## src/rtl/cpu_control_fsm.sv

```systemverilog
// Multi-cycle control unit for the 16-bit CPU.
// Decodes the instruction held in IR and sequences the bus source select,
// the ALU operation and the per-register load enables. mv/mvi/illegal
// instructions finish in T1; add/sub/and take T1..T3.
//
// Handshake: Run is a level request that is sampled only in IDLE. While
// Run is high in IDLE, IR_EN captures DIN and the FSM moves to T1. Run is
// ignored in T1..T3. Done pulses for exactly one cycle, in the final cycle
// of every instruction, and Icount counts retired instructions on that edge.
module cpu_control_fsm #(
  parameter int DW   = 16,
  parameter int NREG = 8
) (
  input  logic            CLK,
  input  logic            reset,
  input  logic            Run,
  input  logic [DW-1:0]   Instr,
  output logic            IR_EN,
  output logic [NREG-1:0] R_EN,
  output logic            A_EN,
  output logic            G_EN,
  output logic [3:0]      Sel,
  output logic [1:0]      ALU_op,
  output logic            Done,
  output logic            Busy,
  output logic [15:0]     Icount,
  output logic [1:0]      dbg_state
);

  typedef enum logic [1:0] {
    IDLE = 2'd0,
    T1   = 2'd1,
    T2   = 2'd2,
    T3   = 2'd3
  } state_t;

  localparam logic [2:0] OP_MV  = 3'b000;
  localparam logic [2:0] OP_MVI = 3'b001;
  localparam logic [2:0] OP_ADD = 3'b010;
  localparam logic [2:0] OP_SUB = 3'b011;
  localparam logic [2:0] OP_AND = 3'b100;

  localparam logic [3:0] SEL_DIN = 4'd8;
  localparam logic [3:0] SEL_G   = 4'd9;

  state_t state, state_next;
  logic [15:0] icount_q;

  // Instruction fields; everything below Ry is ignored.
  logic [2:0] opcode, rx, ry;
  assign opcode = Instr[DW-1 -: 3];
  assign rx     = Instr[DW-4 -: 3];
  assign ry     = Instr[DW-7 -: 3];

  // One-hot enable for the destination register Rx.
  logic [NREG-1:0] rx_onehot;
  assign rx_onehot = NREG'(1) << rx;

  // State register; an asserted reset abandons any instruction in flight.
  always_ff @(posedge CLK or negedge reset) begin
    if (!reset) state <= IDLE;
    else        state <= state_next;
  end

  // Next-state and combinational control outputs, all forced to 0 in reset.
  always_comb begin
    state_next = state;
    IR_EN      = 1'b0;
    R_EN       = '0;
    A_EN       = 1'b0;
    G_EN       = 1'b0;
    Sel        = 4'd0;
    ALU_op     = 2'b00;
    Done       = 1'b0;
    Busy       = (state != IDLE);

    unique case (state)
      IDLE: begin
        IR_EN = Run;
        if (Run) state_next = T1;
      end
      T1: begin
        unique case (opcode)
          OP_MV: begin
            Sel        = {1'b0, ry};
            R_EN       = rx_onehot;
            Done       = 1'b1;
            state_next = IDLE;
          end
          OP_MVI: begin
            Sel        = SEL_DIN;
            R_EN       = rx_onehot;
            Done       = 1'b1;
            state_next = IDLE;
          end
          OP_ADD, OP_SUB, OP_AND: begin
            Sel        = {1'b0, rx};
            A_EN       = 1'b1;
            state_next = T2;
          end
          default: begin
            // Illegal opcode: retire with no side effects.
            Done       = 1'b1;
            state_next = IDLE;
          end
        endcase
      end
      T2: begin
        Sel  = {1'b0, ry};
        G_EN = 1'b1;
        case (opcode)
          OP_SUB:  ALU_op = 2'b01;
          OP_AND:  ALU_op = 2'b10;
          default: ALU_op = 2'b00;
        endcase
        state_next = T3;
      end
      T3: begin
        Sel        = SEL_G;
        R_EN       = rx_onehot;
        Done       = 1'b1;
        state_next = IDLE;
      end
      default: state_next = IDLE;
    endcase

    // Reset is asynchronous, so the outputs must drop in the same cycle too.
    if (!reset) begin
      IR_EN  = 1'b0;
      R_EN   = '0;
      A_EN   = 1'b0;
      G_EN   = 1'b0;
      Sel    = 4'd0;
      ALU_op = 2'b00;
      Done   = 1'b0;
      Busy   = 1'b0;
    end
  end

  // Retired-instruction counter, wraps naturally at 0xFFFF.
  always_ff @(posedge CLK or negedge reset) begin
    if (!reset)    icount_q <= 16'd0;
    else if (Done) icount_q <= icount_q + 16'd1;
  end

  assign Icount    = icount_q;
  assign dbg_state = state;

endmodule

```

## config.mk

```make
export PLATFORM = ihp-sg13g2
export DESIGN_NAME = cpu_control_fsm
export DESIGN_NICKNAME = d
export VERILOG_FILES = /design/src/rtl/cpu_control_fsm.sv
export SDC_FILE = /design/constraint.sdc
export NUM_CORES = 1
export LEC_CHECK = 0
export BUFFER_PORTS_ARGS = -buffer_cell sg13g2_buf_2
export CAP_MARGIN = 10
export CORE_MARGIN = 20
export CORE_UTILIZATION = 43
export DETAILED_ROUTE_END_ITERATION = 6
export PLACE_DENSITY = 0.85
export SYNTH_ARGS = -nofsm -noshare
export SYNTH_HDL_FRONTEND = slang
export SYNTH_SLANG_ARGS = --single-unit
```

## constraint.sdc

```tcl
create_clock -name CLK -period 1 [get_ports CLK]
set_input_delay 0.15 -clock CLK [delete_from_list [all_inputs] [get_ports CLK]]
set_output_delay 0.15 -clock CLK [all_outputs]
set_load 0.01 [all_outputs]
```

==> results.md, run 1 <==
- Mean Syn Cell Area: 16.7 µm²
- Cells after DPL: 186
- Mapped cell area: 1890 µm²
- Die Area: 11,300 µm²
- # Taps: 0
- Crit path arrival time: 1.01 ns
- Post-synthesis cell type count: 29
- Setup Skew: 0.00979 ns
- TritonCTS Buffers: 5
- Setup crit end kind: output pin
- Antenna Nets Post-Route: 0
- Final worst slack: -0.158 ns
- WS Path Type: reg2out
- Metal2 WL: 2790 µm
- Max H-tree Level: 2
- Die Ht: 106 µm
- Hpwl dp: 3870 µm
- Tcrit/Tclk final: 116%
- Area contributors post-synth: dfrbpq_1, xnor2_1, nand4_1
- WHS: 0.169 ns
- Worst-Margin Slew: 0.221 ns
- Remaining DRCs: 0
- IO Count: 56
- Min cycle time layout: 1.16 ns
- Root buffer cell: buf_2
- Top-area cell type share of the netlist area: 46.6%
- CTS tree: done
- Clk buf depth: 2
- Layout cell share with drive strength beyond 1: 40.2%
- VDD IR max: 14.6 mV
- GPL Wtd Cong: 0.582
- Yosys reg bits: 18
- Final wirelength: 5250 µm
- Via-to-Cell Ratio: 5.77
- Post-Syn Instances: 113
- Overall power: 2.41 mW
- Cell Pwr Density: 838 nW/µm²
- Reg2reg setup slack: -0.13 ns
- Die width: 106 µm
- Worst-path fanout max: 5
- GRT overflow: 0
- First-pass GRT wire length: 8130 µm
- Final Slew Violations: 0
- DR WL Metal3: 2210 µm
- Yosys warning count: 1
- Core Area: 3980 µm²
- Crit path launch type: register
- Final hold vios: 0
- Routed wl Metal4: 248 µm
- Fmax: 864 MHz
- Wirelength per Cell: 25.7 µm
- Via count: 1,178
- Sequential area share after synthesis: 46.6%
- Port Buffers: 48
- Clock sinks: 18
- Vias in the first global route: 1,255
- Failing checks: setup timing
- DRT Pass-1 Iters: 4
- LEAKAGE: 93.1 nW
- Reg clk slew, reported paths: 0.05 ns
- Max-fanout violation count: 0
- Largest net degree at the start of global routing: 9
- Max Cap Viol: 0
- Setup violators final: 30
- RSZ-0062 raised after global routing: yes
- Worst Hold Class: in2reg
- 1st-iter DRT viols: 106
- Initial antenna violation count: 0
- Data required time at the worst endpoint: 0.85 ns
- Skew-Pair Late Insertion Delay: 0.19 ns
- Nets: 222
- Yosys top cell by area: dfrbpq_1
- Worst slew margin: 91.2%
- GRT Resource Usage Total: 6.61%
- Status: finished with violations
- Final Util: 72.1%
- Rows: 16
- Layout Cells excl Fill: 204
- Starting Density: 47.5%
- # diodes: 0
- Area growth, synth to finish: 51.7%
- Syn_nets: 132
## placed cells by master, fill, tap and decap left out
cell type,count
nor4_1,1
a21o_1,3
xor2_1,1
nor2_1,3
buf_16,1
nand4_1,10
nor2b_2,2
buf_2,56
nor3_1,3
a221oi_1,1
buf_4,1
nor3_2,5
nor2b_1,3
nor2_2,2
or3_1,1
and4_1,3
a22oi_1,2
buf_8,8
dfrbpq_1,16
buf_1,27
and3_1,6
and2_1,4
nand3_1,5
a21oi_1,2
nand2b_1,1
xnor2_1,15
inv_1,10
nand2_1,2
o21ai_1,2
a21oi_2,2
inv_4,1
or2_1,1
dfrbpq_2,2
nand2_2,2
## final cells by class
class,instances,area (µm²)
timing repair buffer,87,900
multi-input combinational,82,965
fill,181,1110
sequential,18,885
inverter,9,54.4
clock inverter,2,10.9
clock buffer,6,52.6
## metrics by stage
stage	TNS [ns]	cell area [µm²]	worst slack, ns
3_5_place_dp	-0.710	2520	-0.0641
3_3_place_gp	-0.303	2520	-0.0380
6_report	-3.07	2870	-0.158
4_1_cts	-2.30	2830	-0.150
2_1_floorplan	0	1890	0.0279
5_1_grt	-5.09	2870	-0.234
## where the power goes
group | total [mW] | internal (mW) | switching, mW
clock network | 0.273 | 0.116 | 0.156
registers | 1.21 | 1.15 | 0.0600
logic | 0.921 | 0.487 | 0.434
## sequential cells by signal, summed over array words and instances, names as in the netlist
| signal | count |
|---|---|
| dbg_state | 2 |
| Icount | 16 |
## cell families after synthesis
logic type	after synthesis	share of synthesized area (%)
compound gates	12	6.81
xor+xnor	16	12.3
buf+inv	13	5.57
flops	18	46.6
simple gates	54	28.7
## cells in the mapped netlist
cell type,n
a221oi_1,1
nand4_1,10
and4_1,3
or2_1,1
nor3_1,8
a22oi_1,2
buf_8,1
and2_1,4
dfrbpq_1,18
a21o_1,3
nand2b_1,1
buf_2,1
and3_1,6
nand2_1,3
xnor2_1,15
o21ai_1,2
inv_1,8
buf_1,1
nand2_2,1
buf_4,1
nor4_1,1
or3_1,1
nor2b_1,5
nand3_1,5
nor2_1,4
xor2_1,1
nor2_2,1
a21oi_1,4
inv_2,1
## worst paths after layout
check / start / to / depth (start not counted)
max: dbg_state[1]$_DFFE_PN0P_ / Sel[0] / 6
min: Run / dbg_state[0]$_DFFE_PN0P_ / 3
max reg2reg: dbg_state[1]$_DFFE_PN0P_ / Icount[7]$_DFFE_PN0P_ / 8
min reg2reg: Icount[15]$_DFFE_PN0P_ / Icount[15]$_DFFE_PN0P_ / 1
max in group asynchronous: reset / Icount[4]$_DFFE_PN0P_ / 3
min in group asynchronous: reset / Icount[10]$_DFFE_PN0P_ / 2
## critical path: stages, from the launching register on
cell	delay, ns
dfrbpq_2	0.22
nor2b_2	0.07
buf_1	0.08
a22oi_1	0.13
or3_1	0.18
a21oi_2	0.07
buf_2	0.09
## per-layer routing
metal   vias to the layer above  part of all wire [%]  track usage, %
Metal5                        -                     0               0
Metal4                        0                   4.7           0.527
Metal3                       48                    42            9.48
Metal2                      538                    53            17.6
Metal1                      592                     -               -
## what timing repair did
action / CTS / global route
endpoints found under the setup margin: 17 / 32
gates resized for setup: 24 / 6
setup buffers: 13 / 3
pin swaps: 14 / 3
hold buffers: 0 / 0
No activity file was read; power rests on OpenSTA's default activity.
==> inputs of run 2 (changes only) <==
Settings changed: CORE_AREA set to 20 20 83 86, CORE_MARGIN 20 to not set, CORE_UTILIZATION 43 to not set, DIE_AREA set to 0 0 103 106, PLACE_DENSITY 0.85 to 0.9.
Clock period 1 ns to 1.5 ns, I/O delays scaled along.
==> results.md, run 2 (synthesis results as in run 1) <==
- Max H-tree Level: 2 (unchanged)
- Cells after DPL: 167 (was 186)
- Core Area: 3770 µm² (was 3980 µm²)
- Final hold vios: 0 (unchanged)
- Fmax: 770 MHz
- Pint: 0.994 mW (was 1.75 mW)
- First-pass GRT wire length: 6480 µm (was 8130 µm)
- IO Count: 56 (unchanged)
- # Taps: 0 (unchanged)
- Area growth, synth to finish: 27.1% (was 51.7%)
- Die Area: 10,900 µm² (was 11,300 µm²)
- RSZ-0062 raised after global routing: no (was yes)
- Setup violators final: 0 (was 30)
- Routed wl Metal4: 79 µm (was 248 µm)
- Die Ht: 106 µm (about the same)
- Tcrit/Tclk final: 86.5%
- Seq pwr share: 61.4% (was 50.4%)
- Clk buf depth: 2 (unchanged)
- Register area: 882 µm² (was 885 µm²)
- Wirelength per Cell: 23.4 µm (was 25.7 µm)
- GRT overflow: 0 (unchanged)
- Worst-Margin Slew: 0.223 ns (was 0.221 ns)
- Worst-path fanout max: 8 (was 5)
- Crit path launch type: register (unchanged)
- Net Sw Power: 0.346 mW (was 0.650 mW)
- Largest net degree at the start of global routing: 9 (unchanged)
- Most frequent cells in the layout: buf_2, dfrbpq_1, xnor2_1 (was buf_2, buf_1, dfrbpq_1)
- CTS tree: done (unchanged)
- Clock group share of total power: 12.4% (was 11.3%)
- Postcts setup bufs: 0 (was 13)
- TritonCTS Buffers: 5 (unchanged)
- Setup crit end kind: output pin (unchanged)
- WS Path Type: reg2out (unchanged)
- Final Util: 63.7% (was 72.1%)
- Area of the multi-input gates: 904 µm² (was 965 µm²)
- Antenna Nets Post-Route: 0 (unchanged)
- Worst Hold Class: in2reg (unchanged)
- Comb power frac: 26.2% (was 38.3%)
- Layout cell share with drive strength beyond 1: 32.8% (was 40.2%)
- Reg clk slew, reported paths: 0.05 ns (about the same)
- Status: completed (was finished with violations)
- Via count: 1,015 (was 1,178)
- Initial antenna violation count: 0 (unchanged)
- Metal2 WL: 1900 µm (was 2790 µm)
- 1st-iter DRT viols: 60 (was 106)
- Overall power: 1.34 mW (was 2.41 mW)
- GRT Resource Usage Total: 5.41% (was 6.61%)
- Starting Density: 50.1% (was 47.5%)
- Hpwl dp: 3440 µm (was 3870 µm)
- Post-CTS sizing: 0 (was 24)
- Crit path arrival time: 1.07 ns (was 1.01 ns)
- Most common cell after layout, fill and taps aside: buf_2 (unchanged)
- Port Buffers: 48 (unchanged)
- Cell Pwr Density: 558 nW/µm² (was 838 nW/µm²)
- Clock sinks: 18 (unchanged)
- Max Cap Viol: 0 (unchanged)
- Filler Cell Count: 195 (was 181)
- VDD IR max: 4.24 mV (was 14.6 mV)
- Worst slew margin: 91.1% (was 91.2%)
- Max FFs per register: 16 (unchanged)
- Root buffer cell: buf_2 (unchanged)
- Remaining DRCs: 0 (unchanged)
- Setup Skew: 0.00166 ns (was 0.00979 ns)
- DRT Pass-1 Iters: 4 (unchanged)
- Via-to-Cell Ratio: 5.83 (was 5.77)
- Skew-Pair Late Insertion Delay: 0.18 ns (was 0.19 ns)
- Layout Cells excl Fill: 174 (was 204)
- Highest Signal Layer: Metal4 (unchanged)
- Rows: 16 (unchanged)
- Final wirelength: 4070 µm (was 5250 µm)
- CTS Hold Bufs: 0 (unchanged)
- Min cycle time layout: 1.30 ns
- Nets: 193 (was 222)
- Vias in the first global route: 1,047 (was 1,255)
- Max-fanout violation count: 0 (unchanged)
- Data required time at the worst endpoint: 1.27 ns (was 0.85 ns)
- DR WL Metal3: 2090 µm (was 2210 µm)
- Final Slew Violations: 0 (unchanged)
- Switching fraction of total power: 25.8% (was 27.0%)
- # diodes: 0 (unchanged)
- Setup TNS: 0 ns (was -3.07 ns)
- GPL Wtd Cong: 0.606 (was 0.582)
- LEAKAGE: 100 nW (was 93.1 nW)
- Die width: 103 µm (was 106 µm)
run 2: cell types whose count changed in the layout (fill, tap and decap cells not counted), sizes merged:
cell / change
buf: -30
run 2: per-layer routing:
layer	GRT usage (%)	vias to the layer above
Metal4	0	0
Metal2	12.8	462
Metal1	-	534
Metal3	9.35	19
Metal5	0	-
run 2: stage by stage:
step	hold slack, ns	setup WS, ns	cell area (µm²)
finish	0.236	0.202	2400
detailed placement	0.275	0.237	2350
CTS	0.223	0.192	2400
global route	0.235	0.106	2400
floorplan	0.285	0.471	1890
global placement	0.269	0.275	2350
run 2: cell type report:
cell class	count	share of cell area, %
Clock buffer	5	1.89
Timing Repair Buffer	58	21.2
Multi-Input combinational cell	82	37.6
Inverter	9	2.11
Sequential cell	18	36.7
Clock inverter	2	0.453
run 2: final timing paths:
path | from | end | slack, ns | cells after the start
worst max-delay path | dbg_state[0]$_DFFE_PN0P_ | ALU_op[1] | 0.20 | 5
worst min-delay path | Run | dbg_state[0]$_DFFE_PN0P_ | 0.24 | 3
worst max register to register | dbg_state[1]$_DFFE_PN0P_ | Icount[9]$_DFFE_PN0P_ | 0.35 | 6
worst min register to register | Icount[15]$_DFFE_PN0P_ | Icount[15]$_DFFE_PN0P_ | 0.29 | 1
max in group asynchronous | reset | Icount[7]$_DFFE_PN0P_ | 0.81 | 3
min in group asynchronous | reset | dbg_state[0]$_DFFE_PN0P_ | 0.40 | 2
run 2: power groups by stage:
stage | sequential [mW] | combinational, mW | clock (mW)
2_1_floorplan | 0.847 | 0.177 | 0
3_3_place_gp | 0.829 | 0.347 | 0
3_5_place_dp | 0.835 | 0.357 | 0
4_1_cts | 0.824 | 0.358 | 0.172
5_1_grt | 0.831 | 0.391 | 0.192
6_report | 0.823 | 0.352 | 0.166
run 2: critical path, stage by stage (launching register included):
cell and delay [ns]:
dfrbpq_1 0.19, buf_1 0.13, buf_1 0.12, nor3_1 0.20, and3_1 0.17, buf_2 0.09
==> inputs of run 3 (changes only) <==
Settings changed: REMOVE_ABC_BUFFERS set to 1, TNS_END_PERCENT set to 30.
==> results.md, run 3 (synthesis results as in run 1) <==
- Status: completed (unchanged)
- Final worst slack: 0.134 ns (was 0.202 ns)
- Switching fraction of total power: 26.5% (was 25.8%)
- Die Ht: 106 µm (unchanged)
- Setup TNS: 0 ns (unchanged)
- Cells after DPL: 165 (was 167)
- Worst R2R Start: dbg_state[0]$_DFFE_PN0P_ (was dbg_state[1]$_DFFE_PN0P_)
- DRT Pass-1 Iters: 4 (unchanged)
- Worst Setup EP: R_EN[4] (was ALU_op[1])
- Via-to-Cell Ratio: 5.69 (was 5.83)
- Comb power frac: 26.0% (was 26.2%)
- Die width: 103 µm (unchanged)
- Antenna Nets Post-Route: 0 (unchanged)
- Starting Density: 50.1% (unchanged)
- GRT overflow: 0 (unchanged)
- IO Count: 56 (unchanged)
- Crit path arrival time: 1.14 ns (was 1.07 ns)
- Net Sw Power: 0.358 mW (was 0.346 mW)
- Setup violators final: 0 (unchanged)
- Final Slew Violations: 0 (unchanged)
- Clock group share of total power: 12.7% (was 12.4%)
- DR WL Metal3: 2190 µm (was 2090 µm)
- Root buffer cell: buf_2 (unchanged)
- Overall power: 1.35 mW (was 1.34 mW)
- Reg2reg path depth: 6 (unchanged)
- DP Worst Slack: 0.172 ns (was 0.237 ns)
- Max-fanout violation count: 0 (unchanged)
- Clk buf depth: 2 (unchanged)
- WHS: 0.237 ns (was 0.236 ns)
- WS Path Type: reg2out (unchanged)
- Min cycle time layout: 1.37 ns (was 1.30 ns)
- LEAKAGE: 94.3 nW (was 100 nW)
- Via count: 996 (was 1,015)
- Max FFs per register: 16 (unchanged)
- Max H-tree Level: 2 (unchanged)
- Worst slew margin: 90.0% (was 91.1%)
- Metal2 WL: 2040 µm (was 1900 µm)
- Crit path launch type: register (unchanged)
- CTS Hold Bufs: 0 (unchanged)
- Rows: 16 (unchanged)
- TritonCTS Buffers: 5 (unchanged)
- Nets: 194 (was 193)
- Fmax: 732 MHz (was 770 MHz)
- CTS tree: done (unchanged)
- Worst Hold Class: in2reg (unchanged)
- Area growth, synth to finish: 27.5% (was 27.1%)
- Port Buffers: 48 (unchanged)
- Worst-path fanout max: 6 (was 8)
- Core Area: 3770 µm² (unchanged)
- Final wirelength: 4260 µm (was 4070 µm)
- 1st-iter DRT viols: 41 (was 60)
- Most common cell after layout, fill and taps aside: buf_2 (unchanged)
- GRT Resource Usage Total: 5.67% (was 5.41%)
- Tcrit/Tclk final: 91.0% (was 86.5%)
- Routed wl Metal4: 31 µm (was 79 µm)
- Max Cap Viol: 0 (unchanged)
- Vias in the first global route: 1,052 (was 1,047)
- VDD IR max: 3.90 mV (was 4.24 mV)
- Cell Pwr Density: 561 nW/µm² (was 558 nW/µm²)
- First-pass GRT wire length: 6720 µm (was 6480 µm)
- Layout Cells excl Fill: 175 (was 174)
- Reg clk slew, reported paths: 0.05 ns (about the same)
- Setup Skew: 0.00217 ns (was 0.00166 ns)
- Hpwl dp: 3490 µm (was 3440 µm)
- Layout cell share with drive strength beyond 1: 33.1% (was 32.8%)
- Skew-Pair Late Insertion Delay: 0.18 ns (about the same)
- Crit. Startpoint: dbg_state[1]$_DFFE_PN0P_ (was dbg_state[0]$_DFFE_PN0P_)
- Most frequent cells in the layout: buf_2, dfrbpq_1, xnor2_1 (unchanged)
- Reg2reg setup slack: 0.39 ns (was 0.35 ns)
- Remaining DRCs: 0 (unchanged)
- Clock sinks: 18 (unchanged)
- Pint: 0.995 mW (was 0.994 mW)
- Reg-to-reg critical path endpoint: Icount[3]$_DFFE_PN0P_ (was Icount[9]$_DFFE_PN0P_)
- Initial antenna violation count: 0 (unchanged)
- # Taps: 0 (unchanged)
- Worst-Margin Slew: 0.252 ns (was 0.223 ns)
- Setup crit end kind: output pin (unchanged)
- RSZ-0062 raised after global routing: no (unchanged)
- Die Area: 10,900 µm² (unchanged)
- Final hold vios: 0 (unchanged)
- # diodes: 0 (unchanged)
- Seq pwr share: 61.3% (was 61.4%)
- Data required time at the worst endpoint: 1.27 ns (about the same)
- Largest net degree at the start of global routing: 9 (unchanged)
- Wirelength per Cell: 24.3 µm (was 23.4 µm)
- GPL Wtd Cong: 0.610 (was 0.606)
run 3: cell count changes in the layout (fill, tap and decap cells not counted):
cell and delta:
buf_2 +1
run 3: worst min-delay path by stage:
stage,startpoint,end,slack (ns),cells past startpoint
2_1_floorplan,Icount[15]$_DFFE_PN0P_,Icount[15]$_DFFE_PN0P_,0.29,1
3_3_place_gp,Icount[15]$_DFFE_PN0P_,Icount[15]$_DFFE_PN0P_,0.27,1
3_5_place_dp,Icount[15]$_DFFE_PN0P_,Icount[15]$_DFFE_PN0P_,0.27,1
4_1_cts,Run,dbg_state[0]$_DFFE_PN0P_,0.23,3
5_1_grt,Run,dbg_state[0]$_DFFE_PN0P_,0.23,3
6_report,Run,dbg_state[0]$_DFFE_PN0P_,0.24,3
run 3: timing repair:
item	4_1_cts	5_1_grt
endpoints found under the hold margin	0	0
endpoints found under the setup margin	0	1
gates resized for setup	0	0
setup buffers	0	3
run 3: per-layer routing:
metal | part of all wire, % | global-route usage, %
Metal2 | 48 | 13.4
Metal3 | 51 | 9.81
Metal4 | 0.73 | 0
Metal5 | 0 | 0
run 3: cell type report:
class                      instances  area, µm²
clock buffer                       5       45.4
fill                             210       1360
sequential                        18        882
clock inverter                     2       10.9
multi-input combinational         82        904
inverter                           9       50.8
timing repair buffer              59        519
run 3: worst max-delay path, cell delays in order, from the launching register on:
cell and delay [ns]:
dfrbpq_1 0.22, inv_2 0.07, o21ai_1 0.07, nand4_1 0.27, nor3_1 0.19, buf_2 0.14
run 3: metrics by stage:
| stage | cell area (µm²) | utilization, % |
|---|---|---|
| after floorplan | 1840 | - |
| after global placement | 2330 | 61.8 |
| after detailed placement | 2330 | 61.8 |
| after CTS | 2390 | 63.3 |
| after global routing | 2410 | 63.9 |
| final | 2410 | 63.9 |
run 3: power groups by stage:
| stage | clock [mW] | sequential, mW | combinational, mW |
|---|---|---|---|
| 2_1_floorplan | 0 | 0.858 | 0.143 |
| 3_3_place_gp | 0 | 0.837 | 0.332 |
| 3_5_place_dp | 0 | 0.842 | 0.344 |
| 4_1_cts | 0.178 | 0.831 | 0.346 |
| 5_1_grt | 0.197 | 0.839 | 0.384 |
| 6_report | 0.171 | 0.830 | 0.352 |
